**src/rtl/and_gate_core.sv**
```systemverilog
// -----------------------------------------------------------------------------
// and_gate_core
//
// Bitwise two-operand AND cell. It is meant to be used as a leaf in AND trees.
// The combinational result has zero latency, so cascaded instances settle in
// the same timestep. A registered copy gives pipelined trees a clean,
// resettable stage.
//
// Parameters
//   WIDTH   operand/result width in bits (1..64)
//   CNT_W   width of the saturating high-cycle counter
//
// Ports
//   clk       in   rising-edge clock for all registered outputs
//   rst       in   asynchronous reset, active-high
//   a, b      in   operands [WIDTH]
//   en        in   update enable for y_q, rise, hi_cnt (and the internal prev)
//   y         out  combinational a & b [WIDTH]
//   y_q       out  registered a & b [WIDTH]
//   all_ones  out  combinational &y
//   any_one   out  combinational |y
//   rise      out  registered per-bit 0->1 flags of the AND result [WIDTH]
//   hi_cnt    out  saturating count of enabled cycles with all_ones=1 [CNT_W]
// -----------------------------------------------------------------------------
module and_gate_core #(
    parameter int WIDTH = 1,
    parameter int CNT_W = 16
) (
    input  logic             clk,
    input  logic             rst,
    input  logic [WIDTH-1:0] a,
    input  logic [WIDTH-1:0] b,
    input  logic             en,
    output logic [WIDTH-1:0] y,
    output logic [WIDTH-1:0] y_q,
    output logic             all_ones,
    output logic             any_one,
    output logic [WIDTH-1:0] rise,
    output logic [CNT_W-1:0] hi_cnt
);

    // Previous sampled AND result. It is used only for edge detection and is
    // not exposed at the ports.
    logic [WIDTH-1:0] prev;
    logic             cnt_at_max;

    // The combinational path uses no clock or reset, so X/Z follow normal &
    // semantics and any input change propagates in the same timestep.
    assign y        = a & b;
    assign all_ones = &y;
    assign any_one  = |y;

    assign cnt_at_max = &hi_cnt;

    // Registered AND result, plus the previous-result register.
    // When en=0, every register holds its value. This includes prev, so the
    // next enabled edge compares against the last enabled sample.
    always_ff @(posedge clk or posedge rst) begin
        if (rst) begin
            y_q  <= '0;
            prev <= '0;
        end else if (en) begin
            y_q  <= y;
            prev <= y;
        end
    end

    // Rise flags are held, not cleared, while en=0. Because reset clears prev,
    // the first enabled edge after reset flags every bit that is already high.
    always_ff @(posedge clk or posedge rst) begin
        if (rst) begin
            rise <= '0;
        end else if (en) begin
            rise <= y & ~prev;
        end
    end

    // The high-cycle counter saturates at all-ones instead of wrapping.
    always_ff @(posedge clk or posedge rst) begin
        if (rst) begin
            hi_cnt <= '0;
        end else if (en && all_ones && !cnt_at_max) begin
            hi_cnt <= hi_cnt + CNT_W'(1);
        end
    end

endmodule

```
**config.mk**
```make
export PLATFORM = asap7
export DESIGN_NAME = and_gate_core
export DESIGN_NICKNAME = d
export VERILOG_FILES = /design/src/rtl/and_gate_core.sv
export SDC_FILE = /design/constraint.sdc
export NUM_CORES = 1
export LEC_CHECK = 0
export BUFFER_PORTS_ARGS = -buffer_cell BUFx4_ASAP7_75t_R
export CAP_MARGIN = 40
export CORE_MARGIN = 1
export CORE_UTILIZATION = 57
export CORNER = WC
export DETAILED_ROUTE_END_ITERATION = 10
export PLACE_DENSITY = 0.85
export SYNTH_ARGS = -nofsm -noshare
export SYNTH_HDL_FRONTEND = slang
export SYNTH_SLANG_ARGS = --single-unit
```
**constraint.sdc**
```tcl
# times in ps, capacitances in fF
create_clock -name clk -period 665 [get_ports clk]
set_input_delay 199.5 -clock clk [delete_from_list [all_inputs] [get_ports clk]]
set_output_delay 199.5 -clock clk [all_outputs]
set_load 2 [all_outputs]
```
**asap7_excerpts/config.mk**
```make
# Some lines of asap7/config.mk
# A value set with ?= is a default, which the design's own settings replace.
export DONT_USE_CELLS          = *x1p*_ASAP7* *xp*_ASAP7*
export DONT_USE_CELLS          += SDF* ICG*
export IO_PLACER_H             ?= M4
export IO_PLACER_V             ?= M5
export MIN_ROUTING_LAYER       ?= M2
export MIN_CLK_ROUTING_LAYER   ?= M4
export MAX_ROUTING_LAYER       ?= M7
```
**asap7_excerpts/tech.lef**
```lef
# Some lines of asap7/lef/asap7_tech_1x_201209.lef
LAYER M1
  TYPE ROUTING ;
  DIRECTION VERTICAL ;
  PITCH 0.036 ;
  WIDTH 0.018 ;
END M1
LAYER M2
  TYPE ROUTING ;
  DIRECTION HORIZONTAL ;
  WIDTH 0.018 ;
  PITCH 0.045 0.036 ;
END M2
LAYER M3
  TYPE ROUTING ;
  DIRECTION VERTICAL ;
  PITCH 0.036 ;
  WIDTH 0.018 ;
END M3
LAYER M4
  TYPE ROUTING ;
  DIRECTION HORIZONTAL ;
  PITCH 0.048 ;
  WIDTH 0.024 ;
END M4
LAYER M5
  TYPE ROUTING ;
  DIRECTION VERTICAL ;
  PITCH 0.048 ;
  WIDTH 0.024 ;
END M5
LAYER M6
  TYPE ROUTING ;
  DIRECTION HORIZONTAL ;
  PITCH 0.064 ;
  WIDTH 0.032 ;
END M6
LAYER M7
  TYPE ROUTING ;
  DIRECTION VERTICAL ;
  PITCH 0.064 ;
  WIDTH 0.032 ;
  TYPE ROUTING ;
  DIRECTION VERTICAL ;
END M7
# Some lines of asap7/lef/asap7sc7p5t_28_R_1x_220121a.lef
SITE asap7sc7p5t
  CLASS CORE ;
  SIZE 0.054 BY 0.270 ;
END asap7sc7p5t
```
**asap7_excerpts/setRC.tcl**
```tcl
# Some lines of asap7/setRC.tcl
# kohm/um and fF/um, for estimates until the routed wires are extracted.
set_layer_rc -layer M2 -resistance 4.62311E-02 -capacitance 1.84542E-01
set_layer_rc -layer M3 -resistance 3.63251E-02 -capacitance 1.53955E-01
set_layer_rc -layer M4 -resistance 2.03083E-02 -capacitance 1.89434E-01
set_layer_rc -layer M5 -resistance 1.93005E-02 -capacitance 1.71593E-01
set_layer_rc -layer M6 -resistance 1.18619E-02 -capacitance 1.76146E-01
set_layer_rc -layer M7 -resistance 1.25311E-02 -capacitance 1.47030E-01
set_wire_rc -signal -resistance 3.23151E-02 -capacitance 1.73323E-01
set_wire_rc -clock -resistance 5.13971E-02 -capacitance 1.44549E-01
```
**asap7_excerpts/cells.lib**
```liberty
/* An excerpt, not the whole library; the values are those that the flow read. It holds, for a
   selection of cell families, the type with the most total area after synthesis of the first run.
   It also covers part of the worst setup path after synthesis of the first run. Delay tables are
   given for some arcs of that path. The other tables are samples, cut to their first index points.
   Units and nominal conditions, the same in each file, are given once. Other cells, attributes and
   tables are omitted. */
/* asap7/lib/NLDM/asap7sc7p5t_INVBUF_RVT_SS_nldm_220122.lib.gz */
library (asap7sc7p5t_INVBUF_RVT_SS_nldm_211120) {
  delay_model : table_lookup;
  capacitive_load_unit (1,ff);
  leakage_power_unit : "1pW";
  time_unit : "1ps";
  voltage_unit : "1V";
  nom_temperature : 100;
  nom_voltage : 0.63;
  operating_conditions (PVT_0P63V_100C) {
    process : 1;
    temperature : 100;
    voltage : 0.63;
  }
  lu_table_template (delay_template_7x7_x1) {
    variable_1 : input_net_transition;
    variable_2 : total_output_net_capacitance;
  }
  cell (BUFx2_ASAP7_75t_R) {
    area : 0.0729;
    pin (Y) {
      direction : output;
      function : "A";
      max_capacitance : 92.16;
      timing () {
        related_pin : "A";
        timing_sense : positive_unate;
        timing_type : combinational;
        cell_fall (delay_template_7x7_x1) {
          index_1 ("5, 10, 20, 40, 80, 160, 320");
          index_2 ("1.44, 2.88, 5.76, 11.52, 23.04, 46.08, 92.16");
          values ( \
            "27.6902, 32.3373, 40.2369, 54.6986, 82.7959, 138.678, 250.223", \
            "29.3422, 33.9744, 41.8852, 56.3616, 84.4575, 140.361, 251.908", \
            "32.9584, 37.607, 45.5072, 60.0092, 88.1342, 144.035, 255.588", \
            "39.9892, 44.6455, 52.5143, 66.8659, 94.9252, 150.788, 262.339", \
            "51.0861, 56.051, 64.2226, 78.8034, 106.827, 162.144, 273.686", \
            "65.5947, 71.0918, 79.6918, 94.6481, 122.853, 178.479, 288.892", \
            "84.2326, 90.3932, 99.7744, 115.247, 143.56, 199.475, 310.949" \
          );
        }
      }
    }
    pin (A) {
      direction : input;
      capacitance : 0.5065;
    }
  }
  cell (INVx1_ASAP7_75t_R) {
    area : 0.04374;
    leakage_power () {
      value : 707.158;
    }
    pin (Y) {
      direction : output;
      function : "!A";
      max_capacitance : 46.08;
    }
    pin (A) {
      direction : input;
      capacitance : 0.578766;
    }
  }
}
/* asap7/lib/NLDM/asap7sc7p5t_SEQ_RVT_SS_nldm_220123.lib */
library (asap7sc7p5t_SEQ_RVT_SS_nldm_220123) {
  power_lut_template (passive_power_template_7x1) {
    variable_1 : input_transition_time;
  }
  cell (DFFASRHQNx1_ASAP7_75t_R) {
    area : 0.37908;
    leakage_power () {
      value : 4004.39;
    }
    pin (QN) {
      direction : output;
      function : "IQN";
      max_capacitance : 46.08;
    }
    pin (CLK) {
      direction : input;
      capacitance : 0.433982;
      internal_power () {
        when : "(!D * !RESETN * !SETN * !QN)";
        rise_power (passive_power_template_7x1) {
          index_1 ("5, 10, 20");
          values ( \
            "0.212268, 0.210696, 0.208206" \
          );
        }
      }
    }
    pin (D) {
      direction : input;
      capacitance : 0.527811;
    }
    pin (RESETN) {
      direction : input;
      capacitance : 0.704025;
    }
    pin (SETN) {
      direction : input;
      capacitance : 1.02641;
    }
    ff (IQN,IQNN) {
      clear : "!SETN";
      clocked_on : "CLK";
      next_state : "!D";
      preset : "!RESETN";
    }
  }
}
/* asap7/lib/NLDM/asap7sc7p5t_SIMPLE_RVT_SS_nldm_211120.lib.gz */
library (asap7sc7p5t_SIMPLE_RVT_SS_nldm_211120) {
  lu_table_template (delay_template_7x7_x1) {
    variable_1 : input_net_transition;
    variable_2 : total_output_net_capacitance;
  }
  power_lut_template (power_template_7x7_x1) {
    variable_1 : input_transition_time;
    variable_2 : total_output_net_capacitance;
  }
  cell (AND2x2_ASAP7_75t_R) {
    area : 0.08748;
    pin (Y) {
      direction : output;
      function : "(A * B)";
      max_capacitance : 92.16;
      timing () {
        related_pin : "A";
        timing_sense : positive_unate;
        timing_type : combinational;
        cell_fall (delay_template_7x7_x1) {
          index_1 ("5, 10, 20, 40, 80, 160, 320");
          index_2 ("1.44, 2.88, 5.76, 11.52, 23.04, 46.08, 92.16");
          values ( \
            "29.7527, 34.4868, 42.5076, 57.0719, 85.2622, 141.189, 252.828", \
            "31.3607, 36.1011, 44.1189, 58.6922, 86.8876, 142.822, 254.451", \
            "34.9035, 39.6551, 47.6741, 62.2518, 90.4581, 146.419, 258.05", \
            "42.3114, 47.0452, 55.0957, 69.66, 97.8873, 153.835, 265.47", \
            "54.4402, 59.4088, 67.629, 82.23, 110.448, 166.352, 277.993", \
            "70.7507, 76.2048, 84.874, 99.809, 128.063, 183.918, 295.538", \
            "92.7815, 98.9218, 108.398, 123.932, 152.463, 208.434, 320.044" \
          );
        }
      }
    }
    pin (A) {
      direction : input;
      capacitance : 0.447496;
    }
    pin (B) {
      direction : input;
      capacitance : 0.490388;
    }
  }
  cell (XNOR2x2_ASAP7_75t_R) {
    area : 0.16038;
    leakage_power () {
      value : 3279.96;
    }
    pin (Y) {
      direction : output;
      function : "(A * B) + (!A * !B)";
      max_capacitance : 92.16;
      internal_power () {
        related_pin : "B";
        when : "!A";
        rise_power (power_template_7x7_x1) {
          index_1 ("5, 10, 20");
          index_2 ("1.44, 2.88, 5.76");
          values ( \
            "0.379542, 0.384957, 0.390199", \
            "0.376069, 0.38137, 0.386632", \
            "0.372643, 0.377975, 0.383263" \
          );
        }
      }
    }
    pin (A) {
      direction : input;
      capacitance : 0.902191;
    }
    pin (B) {
      direction : input;
      capacitance : 0.858791;
    }
  }
}
```
Word level (Yosys, flattened, before mapping)

Cells that the tools add are included.

Logic and storage cells: 11
Flip-flop bits (word level): 18
Bits in latches: 0
Memory bits (read-only): 0
RAM bits: 0
Memories kept: 0
Input bits: 5

Shift-type cells: 0
Reduce and logical (&&, ||, !) cells: 4
Divide/modulo/power cells: 0
Add/sub/neg operators: 1
Muxes and demuxes: 0
Bitwise logic cells: 3
$mul: 0
Order comparisons: 0
Eq/ne operators: 0

Operator list:

| kind                                                             | count |
|---|---|
| 16-bit by 1-bit adder with 16-bit output (second input constant) | 1 |
| 16-bit AND reduction                                             | 1 |
| 1-bit bitwise AND                                                | 2 |
| 1-bit logical AND                                                | 2 |
| 1-bit zero test                                                  | 1 |
| 1-bit inverter                                                   | 1 |

Longest topological paths before layout

Gate-level depths: netlist of the first run.

Depth in word-level cells: 3
Gate-level depth with buffers: 5
Depth with buffers taken out: 4

Least setup slack after synthesis of the first run

No wires, ideal clock.

Kind: input port to output port
Start: input a
End: output any_one
Data required time: 465.5 ps
Buffers on the path: 1
Arrival time: 270.8 ps
Cell stages on the path: 2
Path slack: 194.7 ps
Cells stage by stage: AND2x2 -> BUFx2

Longest elaborated chain between the ends: 1

Ends and longest elaborated chain:

| what              | RTL line | text |
|---|---|---|
| from (decl)       | 31       | `input logic [WIDTH-1:0] a,` |
| 1-bit bitwise AND | 49       | `assign y = a & b;` |
| to (decl)         | 37       | `output logic any_one,` |

Every way passes these cells.

Worst setup path after layout of the first run

Start: input a
End: output all_ones

Longest elaborated chain between the ends: 1

Ends and longest elaborated chain:

| what              | RTL line | text |
|---|---|---|
| 1-bit bitwise AND | 49       |  |
| to (decl)         | 36       | `output logic all_ones,` |

Every way passes these cells.

The excerpt's cells in the synthesized netlist of the first run

Instances and area:

| cell                          | count | area (sq um) |
|---|---|---|
| DFFASRHQNx1                   | 18    | 6.823 |
| XNOR2x2                       | 7     | 1.123 |
| INVx1                         | 22    | 0.962 |
| AND2x2                        | 3     | 0.262 |
| BUFx2                         | 2     | 0.146 |
| types not in the excerpt (19) | 40    | 4.330 |
| total                         | 92    | 13.647 |

Cell delays on the worst setup path before layout of the first run

No wires, ideal clock.

Kind: input port to output port
Arrival at the input port: 199.5 ps

Arcs:

| cell   | timing arc | edges      | input transition (ps) | fanout | load (fF) | arc delay (ps) |
|---|---|---|---|---|---|---|
| AND2x2 | A->Y       | fall->fall | 0.0                   | 4      | 3.51      | 34.6 |
| BUFx2  | A->Y       | fall->fall | 25.4                  | 1      | 2.00      | 36.7 |

Arrival time: 270.8 ps
Data required time: 465.5 ps
Path slack: 194.7 ps

==> results of run 1 <==
worst min path at each step:
stage                     depth (start not counted)        from  slack [ps]    endpoint
after floorplan                                   1  hi_cnt[15]          82  hi_cnt[15]
after global placement                            1  hi_cnt[15]          85  hi_cnt[15]
after detailed placement                          1  hi_cnt[15]          87  hi_cnt[15]
after CTS                                         1  hi_cnt[15]          86  hi_cnt[15]
after global routing                              1  hi_cnt[15]          92  hi_cnt[15]
final                                             1  hi_cnt[15]          86  hi_cnt[15]
final cells by class:
cell class	count	area [sq um]	area share (%)
clock buffers	3	0.2187	1.221
inverters	22	0.9623	5.370
flip-flops and latches	18	6.823	38.08
multi-input cells	48	5.584	31.16
tie cells	18	0.7873	4.394
repair buffers	25	2.552	14.24
well taps	34	0.9914	5.533
state kept, by name (all words and copies together), names as in the netlist:
| register | count |
|---|---|
| hi_cnt | 16 |
| rise | 1 |
| y_q | 1 |
logic make-up (layout without fill, tap and decap cells):
kind of cell / after synthesis / after routing
AO/OA/AOI/OAI: 7 / 7
flip-flops: 18 / 18
XOR/XNOR: 10 / 10
other: 1 / 18
buffers and inverters: 25 / 50
AND/OR/NAND/NOR: 31 / 31
power groups by stage:
| stage | clock [W] | sequential, W | combinational [W] |
|---|---|---|---|
| 2_1_floorplan | 0 | 0.0000344 | 0.0000173 |
| 3_3_place_gp | 0 | 0.0000352 | 0.0000282 |
| 3_5_place_dp | 0 | 0.0000354 | 0.0000288 |
| 4_1_cts | 0.0000107 | 0.0000347 | 0.0000290 |
| 5_1_grt | 0.0000112 | 0.0000352 | 0.0000300 |
| 6_report | 0.0000106 | 0.0000349 | 0.0000287 |
cell usage in the layout, fill, tap and decap left out:
cell         synthesis  final
OR2x2                1      1
BUFx4                0     25
OR4x2                6      6
NOR2x1               3      3
AOI21x1              2      2
AND2x2               3      3
TIEHIx1              1     18
AND3x1               2      2
BUFx2                2      3
OR5x1                1      1
INVx1               22     22
NAND3x1              1      1
DFFASRHQNx1         18     18
XNOR2x1              3      3
XNOR2x2              7      7
NAND2x1              1      1
OA21x2               1      1
OR4x1                5      5
NOR3x1               1      1
OAI21x1              2      2
AND4x1               1      1
OR3x1                5      5
AO21x1               2      2
OR5x2                1      1
worst max-delay path, stage by stage:
cell and delay (ps):
BUFx4 36, AND2x2 37, BUFx4 44
through the flow:
step	instance area [sq um]	instances	hold slack, ps
finish	17.92	168	85.74
global route	17.92	168	91.80
CTS	17.92	168	85.55
detailed placement	17.70	165	86.69
global placement	17.70	165	85.17
floorplan	14.39	109	82.07
routing by layer:
metal  GRT usage, %  share of wire (%)  up-vias
M5            3.240                5.9        0
M3            12.70                 50       62
M2            12.81                 36      507
M1                -                  -      357
M4            1.544                7.2       20
M6                0                  0        0
M7                0                  0        -
==> results.md, run 1 <==
- WL M2: 84 um
- Die W: 6.893 um
- Reg-to-reg startpoint: hi_cnt[4]
- Reg power frac: 47.0%
- # rows: 17
- Initial DRT Pass Iterations: 2
- CP endpoint kind: output pin
- Rel. slew slack: 28.60%
- Clk root buf: BUFx2
- WP data required: 466 ps
- Maxcap violations: 0
- FILL cells: 117
- Final ANT Viol Nets: 0
- Post-synthesis compound-gate area fraction: 5.449%
- Simple-gate area share of the yosys netlist: 23.40%
- Cell area after synthesis: 13.65 sq um
- Min Tclk post-route: 515.7 ps
- Die H: 6.893 um
- Worst-Skew Late Latency: 64 ps
- Total number of yosys warnings: 1
- CTS Buf Count: 3
- Crit path kind: in -> out
- Worst-Margin Slew: 228.5 ps
- Port Buffers: 25
- R2R depth: 4
- Final nets: 141
- Netlist cell types: 24
- Post-CTS setup buffers: 0
- XOR/XNOR Fraction of Synth Area: 12.07%
- Cell count after synthesis: 92
- Setup TNS: 0 ps
- CTS sink count: 18
- Post-DP HPWL: 194.2 um
- Worst-path clk slew: 43 ps
- HP Class: reg -> reg
- LEAKAGE: 182.0 nW
- Detail Route M3 WL: 119 um
- Internal power: 0.00004823 W
- NetSw: 0.00002572 W
- GR Overflow Total: 0
- Cts hold-fix bufs: 0
- Skew final: 5.368 ps
- Pre-CTS WS: 149.0 ps
- Final-report hold violation count: 0
- Critical Path AT: 316 ps
- Setup ws final: 149.3 ps
- RSZ-0062 raised after global routing: false
- Synth top cells by count: INVx1 (22), DFFASRHQNx1 (18), XNOR2x2 (7)
- Fin. max-slew vios: 0
- Core area: 22.31 sq um
- Sequential share of the synthesized area: 50.00%
- DR WL M4: 17 um
- Post-synth top flop: DFFASRHQNx1
- FF-to-FF End: hi_cnt[14]
- # DRC: 0
- H-tree levels: 1
- Share of cells above drive strength 1: 35.07%
- CP startpoint: a
- Drt wl/cell: 1.405 um
- Count leader, synth: INVx1
- Max Clock Freq: 1939 MHz
- Pwr dens: 4137 nW/um^2
- Adder-cell area share of the yosys netlist: 0%
- Area contributors post-synth: DFFASRHQNx1 (50%), XNOR2x2 (8.2%), INVx1 (7.1%)
- CTS tree: done
- R2R Setup Slk: 232 ps
- Logic pwr share: 38.7%
- Async S/R FF share, synth: 100.0%
- # diodes: 0
- Clk pwr share: 14.2%
- CP startpoint kind: input port
- Post-synthesis register bit count: 18
- Share of the synthesized area in the top cell type: 50.00%
- Post-route core utilization: 80.33%
- Routability cong.: 0.5118
- Critical-path maximum fanout: 4
- Die ar.: 47.51 sq um
- Net Sw Frac: 34.69%
- Via density per instance: 5.631
- Total power: 0.00007413 W
- Syn Area/Cell: 0.1483 sq um
- Post-CTS Resized: 0
- Worst setup endpoint: all_ones
- Total GRT Usage: 6.179%
- I/O pin cnt: 26
- Clock buffer depth: 2
- Status: complete, no violations
- Worst vdd ir: 0.001598 V
- DR iter-0 viols: 20
- Final setup fails: 0
- Via count: 946
- Starting Density: 61.18%
- Largest net degree at the start of global routing: 19
- Fin crit share: 77.55%
- Final wirelength: 236 um
- Synth-to-layout area growth: 31.30%
- Leading area contributor after synthesis: DFFASRHQNx1
- First-pass GRT wire length: 388 um
- Largest family of logic cells by synthesized area: simple AND/OR/NAND/NOR gates
- Number of global-route vias before repair: 914
No activity file was read; power rests on OpenSTA's default activity.
==> run 2: changes to the inputs <==
CORE_UTILIZATION = 48   (was 57)
PLACE_DENSITY = 0.76   (was 0.85)
clock period = 430 ps   (was 665 ps; I/O delays follow)
==> run 2 against run 1 <==
  * Routed wire length shrank 4.7%
  * Critical endpoint is now hi_cnt[0]
  * Critical path type is now reg -> out
  * Critical path depth stayed put
  * Final cell count rose by 7.1%
  * Worst setup slack worse by 120 ps
  * Via count is 0.95% lower
  * Global-route usage shrank 0.64 points
  * Clock skew rose by 0.34 ps
  * Largest cell class unchanged
  * Clock-buffer cell count is the same
  * Sequential share of layout area is 1.4 points lower
  * Hold slack better by 1.0 ps
==> results.md, run 2 (synthesis results as in run 1) <==
- Pwr dens: 6344 nW/um^2 (was 4137 nW/um^2)
- R2R Setup Slk: 30 ps (was 232 ps)
- Internal power: 0.00007768 W (was 0.00004823 W)
- WP data required: 301 ps (was 466 ps)
- Clk root buf: BUFx2 (unchanged)
- Logic pwr share: 44.0% (was 38.7%)
- CP cell instances: BUFx2 > INVx1 > BUFx4 (was BUFx4 > AND2x2 > BUFx4)
- Final setup fails: 0 (unchanged)
- Total GRT Usage: 5.538% (was 6.179%)
- Final nets: 149 (was 141)
- FILL cells: 144 (was 117)
- # DRC: 0 (unchanged)
- CTS tree: done (unchanged)
- Post-CTS setup buffers: 0 (unchanged)
- Largest net degree at the start of global routing: 19 (unchanged)
- Hold wc startpoint: hi_cnt[15] (unchanged)
- Max Clock Freq: 2471 MHz
- Fin. max-slew vios: 0 (unchanged)
- # rows: 19 (was 17)
- Worst-path clk slew: 45 ps (was 43 ps)
- Fin crit share: 94.11%
- H-tree levels: 1 (unchanged)
- Net Sw Frac: 34.07% (was 34.69%)
- CP endpoint kind: output pin (unchanged)
- Port Buffers: 25 (unchanged)
- Crit path kind: reg -> out (was in -> out)
- RSZ-0062 raised after global routing: false (unchanged)
- Commonest cells after routing, fill and taps aside: BUFx4 (25), INVx1 (22), DFFASRHQNx1 (18), TIEHIx1 (18), BUFx2 (11) (was BUFx4 (25), INVx1 (22), DFFASRHQNx1 (18), TIEHIx1 (18), XNOR2x2 (7))
- Skew final: 5.705 ps (was 5.368 ps)
- Share of cells above drive strength 1: 38.73% (was 35.07%)
- I/O pin cnt: 26 (unchanged)
- Leading registers by flop count: hi_cnt x16, rise x1, y_q x1 (unchanged)
- Worst vdd ir: 0.004841 V (was 0.001598 V)
- Number of global-route vias before repair: 944 (was 914)
- First-pass GRT wire length: 384 um (was 388 um)
- Total power: 0.0001181 W (was 0.00007413 W)
- Setup TNS: 0 ps (unchanged)
- Max FFs per register: 16 (unchanged)
- FF-to-FF End: hi_cnt[11] (was hi_cnt[14])
- HP Class: reg -> reg (unchanged)
- NetSw: 0.00004024 W (was 0.00002572 W)
- Maxcap violations: 0 (unchanged)
- Reg-to-reg startpoint: hi_cnt[6] (was hi_cnt[4])
- Core area: 27.15 sq um (was 22.31 sq um)
- Final ANT Viol Nets: 0 (unchanged)
- Starting Density: 50.27% (was 61.18%)
- Die ar.: 53.76 sq um (was 47.51 sq um)
- Synth-to-layout area growth: 36.43% (was 31.30%)
- Post-DP HPWL: 190.2 um (was 194.2 um)
- Die H: 7.332 um (was 6.893 um)
- Final wirelength: 225 um (was 236 um)
- Crit-path max cell delay: 103 ps (was 44 ps)
- Cells after DPL: 177 (was 165)
- Worst-Skew Late Latency: 64 ps (about the same)
- R2R depth: 4 (unchanged)
- Slowest CP cell: DFFASRHQNx1 (was BUFx4)
- Initial DRT Pass Iterations: 3 (was 2)
- DR iter-0 viols: 25 (was 20)
- Setup ws final: 25.32 ps (was 149.3 ps)
- Min Tclk post-route: 404.7 ps
- CP startpoint kind: flop (was input port)
- Top reg by flops: hi_cnt (unchanged)
- Via density per instance: 5.206 (was 5.631)
- Via count: 937 (was 946)
- Cts hold-fix bufs: 0 (unchanged)
- Pre-CTS WS: 32.82 ps (was 149.0 ps)
- Drt wl/cell: 1.250 um (was 1.405 um)
- # diodes: 0 (unchanged)
- Most common cell after layout, fill and taps aside: BUFx4 (unchanged)
- Finished Layout Cells: 180 (was 168)
- Critical Path AT: 276 ps (was 316 ps)
- Post-CTS Resized: 0 (unchanged)
- Die W: 7.332 um (was 6.893 um)
- CTS sink count: 18 (unchanged)
- LEAKAGE: 191.7 nW (was 182.0 nW)
- Final-report hold violation count: 0 (unchanged)
- Post-route core utilization: 68.58% (was 80.33%)
- Worst Hold Path EP: hi_cnt[15] (unchanged)
- Clk pwr share: 14.0% (was 14.2%)
- Routability cong.: 0.4867 (was 0.5118)
- GR Overflow Total: 0 (unchanged)
- Worst-Margin Slew: 227.6 ps (was 228.5 ps)
- WL M2: 79 um (was 84 um)
- Critical-path maximum fanout: 4 (unchanged)
- Hold path cells: 1 (unchanged)
- Status: complete, no violations (unchanged)
- Rel. slew slack: 28.89% (was 28.60%)
- CTS Buf Count: 3 (unchanged)
- Reg power frac: 42.1% (was 47.0%)
- DR WL M4: 18 um (was 17 um)
- Clock buffer depth: 2 (unchanged)
- Detail Route M3 WL: 114 um (was 119 um)
## run 2: cell type report
type                            instances  area, sq um  area share (%)
Timing Repair Buffer                   33        3.135           16.84
Tap cell                               38        1.108           5.951
Clock buffer                            3       0.2187           1.175
Multi-Input combinational cell         48        5.584           29.99
Tie cell                               18       0.7873           4.229
Inverter                               22       0.9623           5.168
Sequential cell                        18        6.823           36.65
## run 2: critical path: cells and delay by family (launching register included)
family   cells  cell delay (ps)
flops        1              103
buf+inv      3              107
## run 2: worst max path at each step
stage	startpoint	slack, ps	endpoint	cells after the start
final	hi_cnt[0]	25	hi_cnt[0]	3
after global routing	hi_cnt[0]	18	hi_cnt[0]	3
after CTS	hi_cnt[0]	26	hi_cnt[0]	3
after detailed placement	en	33	hi_cnt[9]	5
after global placement	en	32	hi_cnt[9]	5
after floorplan	hi_cnt[4]	20	hi_cnt[14]	4
## run 2: metrics by stage
stage	cell area, sq um	hold WS (ps)
final	18.62	86.78
after global routing	18.62	91.00
after CTS	18.62	86.38
after detailed placement	18.40	87.37
after global placement	18.40	87.79
after floorplan	14.39	82.07
## run 2: power by group through the flow
stage / Combinational (W) / Sequential [W] / Clock, W
2_1_floorplan: 0.0000267 / 0.0000531 / 0
3_3_place_gp: 0.0000518 / 0.0000507 / 0
3_5_place_dp: 0.0000522 / 0.0000509 / 0
4_1_cts: 0.0000524 / 0.0000498 / 0.0000169
5_1_grt: 0.0000546 / 0.0000503 / 0.0000178
6_report: 0.0000519 / 0.0000497 / 0.0000165
## run 2: routing by layer
| layer | GRT usage (%) | vias up | part of all wire (%) |
|---|---|---|---|
| M6 | 0 | 0 | 0 |
| M5 | 2.222 | 0 | 5.3 |
| M7 | 0 | - | 0 |
| M1 | - | 375 | - |
| M4 | 2.254 | 21 | 8.0 |
| M3 | 10.78 | 50 | 51 |
| M2 | 12.08 | 491 | 35 |
==> run 3: changes to the inputs <==
==> constraint.sdc (replaced) <==
# times in ps, capacitances in fF
create_clock -name clk -period 430 [get_ports clk]
set_input_delay 64.5 -clock clk [delete_from_list [all_inputs] [get_ports clk]]
set_output_delay 64.5 -clock clk [all_outputs]
set_load 2 [all_outputs]
==> run 3 against run 2 <==
  * Via count increased by 1.6%
  * First-iteration DRC count down 64%
  * Highest routed layer unchanged
  * Worst setup slack better by 4.1 ps
  * Largest cell class unchanged
  * Register-to-register slack is essentially flat
==> results.md, run 3 (synthesis results as in run 1) <==
- Status: complete, no violations (unchanged)
- Skew final: 6.680 ps (was 5.705 ps)
- Final wirelength: 230 um (was 225 um)
- Detail Route M3 WL: 117 um (was 114 um)
- Fin crit share: 93.16% (was 94.11%)
- Worst-Skew Late Latency: 66 ps (was 64 ps)
- Rel. slew slack: 27.25% (was 28.89%)
- CTS Buf Count: 3 (unchanged)
- I/O pin cnt: 26 (unchanged)
- WL M2: 79 um (unchanged)
- Share of cells above drive strength 1: 39.16% (was 38.73%)
- Via density per instance: 5.260 (was 5.206)
- Top reg by flops: hi_cnt (unchanged)
- Crit path kind: reg -> reg (was reg -> out)
- CP cell instances: OR4x2 > OR4x2 > OR3x1 > XNOR2x2 (was BUFx2 > INVx1 > BUFx4)
- Final-report hold violation count: 0 (unchanged)
- Post-DP HPWL: 193.5 um (was 190.2 um)
- RSZ-0062 raised after global routing: false (unchanged)
- H-tree levels: 1 (unchanged)
- Critical Path AT: 441 ps (was 276 ps)
- Worst-path clk slew: 46 ps (was 45 ps)
- Delay-heaviest family, CP: simple AND/OR/NAND/NOR gates (was buffers and inverters)
- First-pass GRT wire length: 393 um (was 384 um)
- CTS sink count: 18 (unchanged)
- Die W: 7.332 um (unchanged)
- Crit-path max cell delay: 107 ps (was 103 ps)
- Maxcap violations: 0 (unchanged)
- Final setup fails: 0 (unchanged)
- HP Class: in -> reg (was reg -> reg)
- WP data required: 470 ps (was 301 ps)
- # DRC: 0 (unchanged)
- Starting Density: 50.27% (unchanged)
- Largest net degree at the start of global routing: 19 (unchanged)
- Number of global-route vias before repair: 968 (was 944)
- CP endpoint kind: flop (was output pin)
- Post-CTS Resized: 0 (unchanged)
- Final nets: 149 (unchanged)
- DR iter-0 viols: 9 (was 25)
- CP startpoint kind: flop (unchanged)
- Synth-to-layout area growth: 37.71% (was 36.43%)
- Initial DRT Pass Iterations: 2 (was 3)
- Port Buffers: 25 (unchanged)
- Leading registers by flop count: hi_cnt x16, rise x1, y_q x1 (unchanged)
- Critical-path maximum fanout: 7 (was 4)
- Via count: 952 (was 937)
- CTS tree: done (unchanged)
- # rows: 19 (unchanged)
- Final ANT Viol Nets: 0 (unchanged)
- # diodes: 0 (unchanged)
- Min Tclk post-route: 400.6 ps (was 404.7 ps)
- Routability cong.: 0.4898 (was 0.4867)
- Clk root buf: BUFx2 (unchanged)
- Slowest CP cell: DFFASRHQNx1 (unchanged)
- Post-CTS setup buffers: 0 (unchanged)
- Core area: 27.15 sq um (unchanged)
- Number of buffers and inverters on the critical path: 0 (was 3)
- Drt wl/cell: 1.271 um (was 1.250 um)
- Commonest cells after routing, fill and taps aside: BUFx4 (25), INVx1 (22), DFFASRHQNx1 (18), TIEHIx1 (18), BUFx2 (11) (unchanged)
- Top sig layer: M5 (unchanged)
- Pwr dens: 6645 nW/um^2 (was 6344 nW/um^2)
- GR Overflow Total: 0 (unchanged)
- DR WL M4: 21 um (was 18 um)
- Total power: 0.0001249 W (was 0.0001181 W)
- Most common cell after layout, fill and taps aside: BUFx4 (unchanged)
- Setup TNS: 0 ps (unchanged)
- Worst vdd ir: 0.004278 V (was 0.004841 V)
- Clock buffer depth: 2 (unchanged)
- Cts hold-fix bufs: 0 (unchanged)
- Crit path top cell by count: OR4x2
- R2R Setup Slk: 29 ps (was 30 ps)
- Max FFs per register: 16 (unchanged)
- Max Clock Freq: 2496 MHz (was 2471 MHz)
- LEAKAGE: 195.0 nW (was 191.7 nW)
- Total GRT Usage: 5.748% (was 5.538%)
- Fin. max-slew vios: 0 (unchanged)
- Worst-Margin Slew: 232.8 ps (was 227.6 ps)
- Die H: 7.332 um (unchanged)
- Die ar.: 53.76 sq um (unchanged)
-- run 3: final cells by class --
class	count	area (sq um)
inverter	22	0.9623
tap	38	1.108
fill	149	8.354
sequential	18	6.823
timing repair buffer	33	3.135
clock buffer	4	0.3937
tie	18	0.7873
multi-input combinational	48	5.584
-- run 3: metal layers --
layer	track usage (%)	vias to the layer above
M1	-	376
M4	2.254	19
M5	2.551	0
M6	0	0
M2	11.61	501
M3	11.82	56
M7	0	-
-- run 3: through the flow --
stage	setup slack [ps]	hold slack (ps)	cells	area, sq um	util (%)
floorplan	19.63	82.07	109	14.39	-
global placement	41.10	87.31	177	18.40	67.78
detailed placement	36.40	88.16	177	18.40	67.78
CTS	29.76	42.05	181	18.79	69.23
global route	24.42	41.62	181	18.79	69.23
finish	29.40	43.40	181	18.79	69.23
-- run 3: path summary, 6_finish.rpt --
kind                       cells after the start         end        from
setup / recovery                               4  hi_cnt[11]   hi_cnt[6]
hold / removal                                 3        rise          en
setup reg to reg                               4  hi_cnt[11]   hi_cnt[6]
hold reg to reg                                1  hi_cnt[15]  hi_cnt[15]
max in group asynchronous                      2   hi_cnt[7]         rst
min in group asynchronous                      2   hi_cnt[8]         rst
-- run 3: power by group --
part	total [W]	switching [W]	internal, W	leakage (nW)
Sequential	0.0000495	0.00000577	0.0000437	41.8
Combinational	0.0000520	0.0000236	0.0000283	147
Clock	0.0000233	0.0000116	0.0000117	6.13
Total	0.000125	0.0000410	0.0000837	195
-- run 3: worst register-to-register path, stage by stage, from the launching register on --
cell	delay [ps]
DFFASRHQNx1	107
OR4x2	93
OR4x2	75
OR3x1	54
XNOR2x2	47
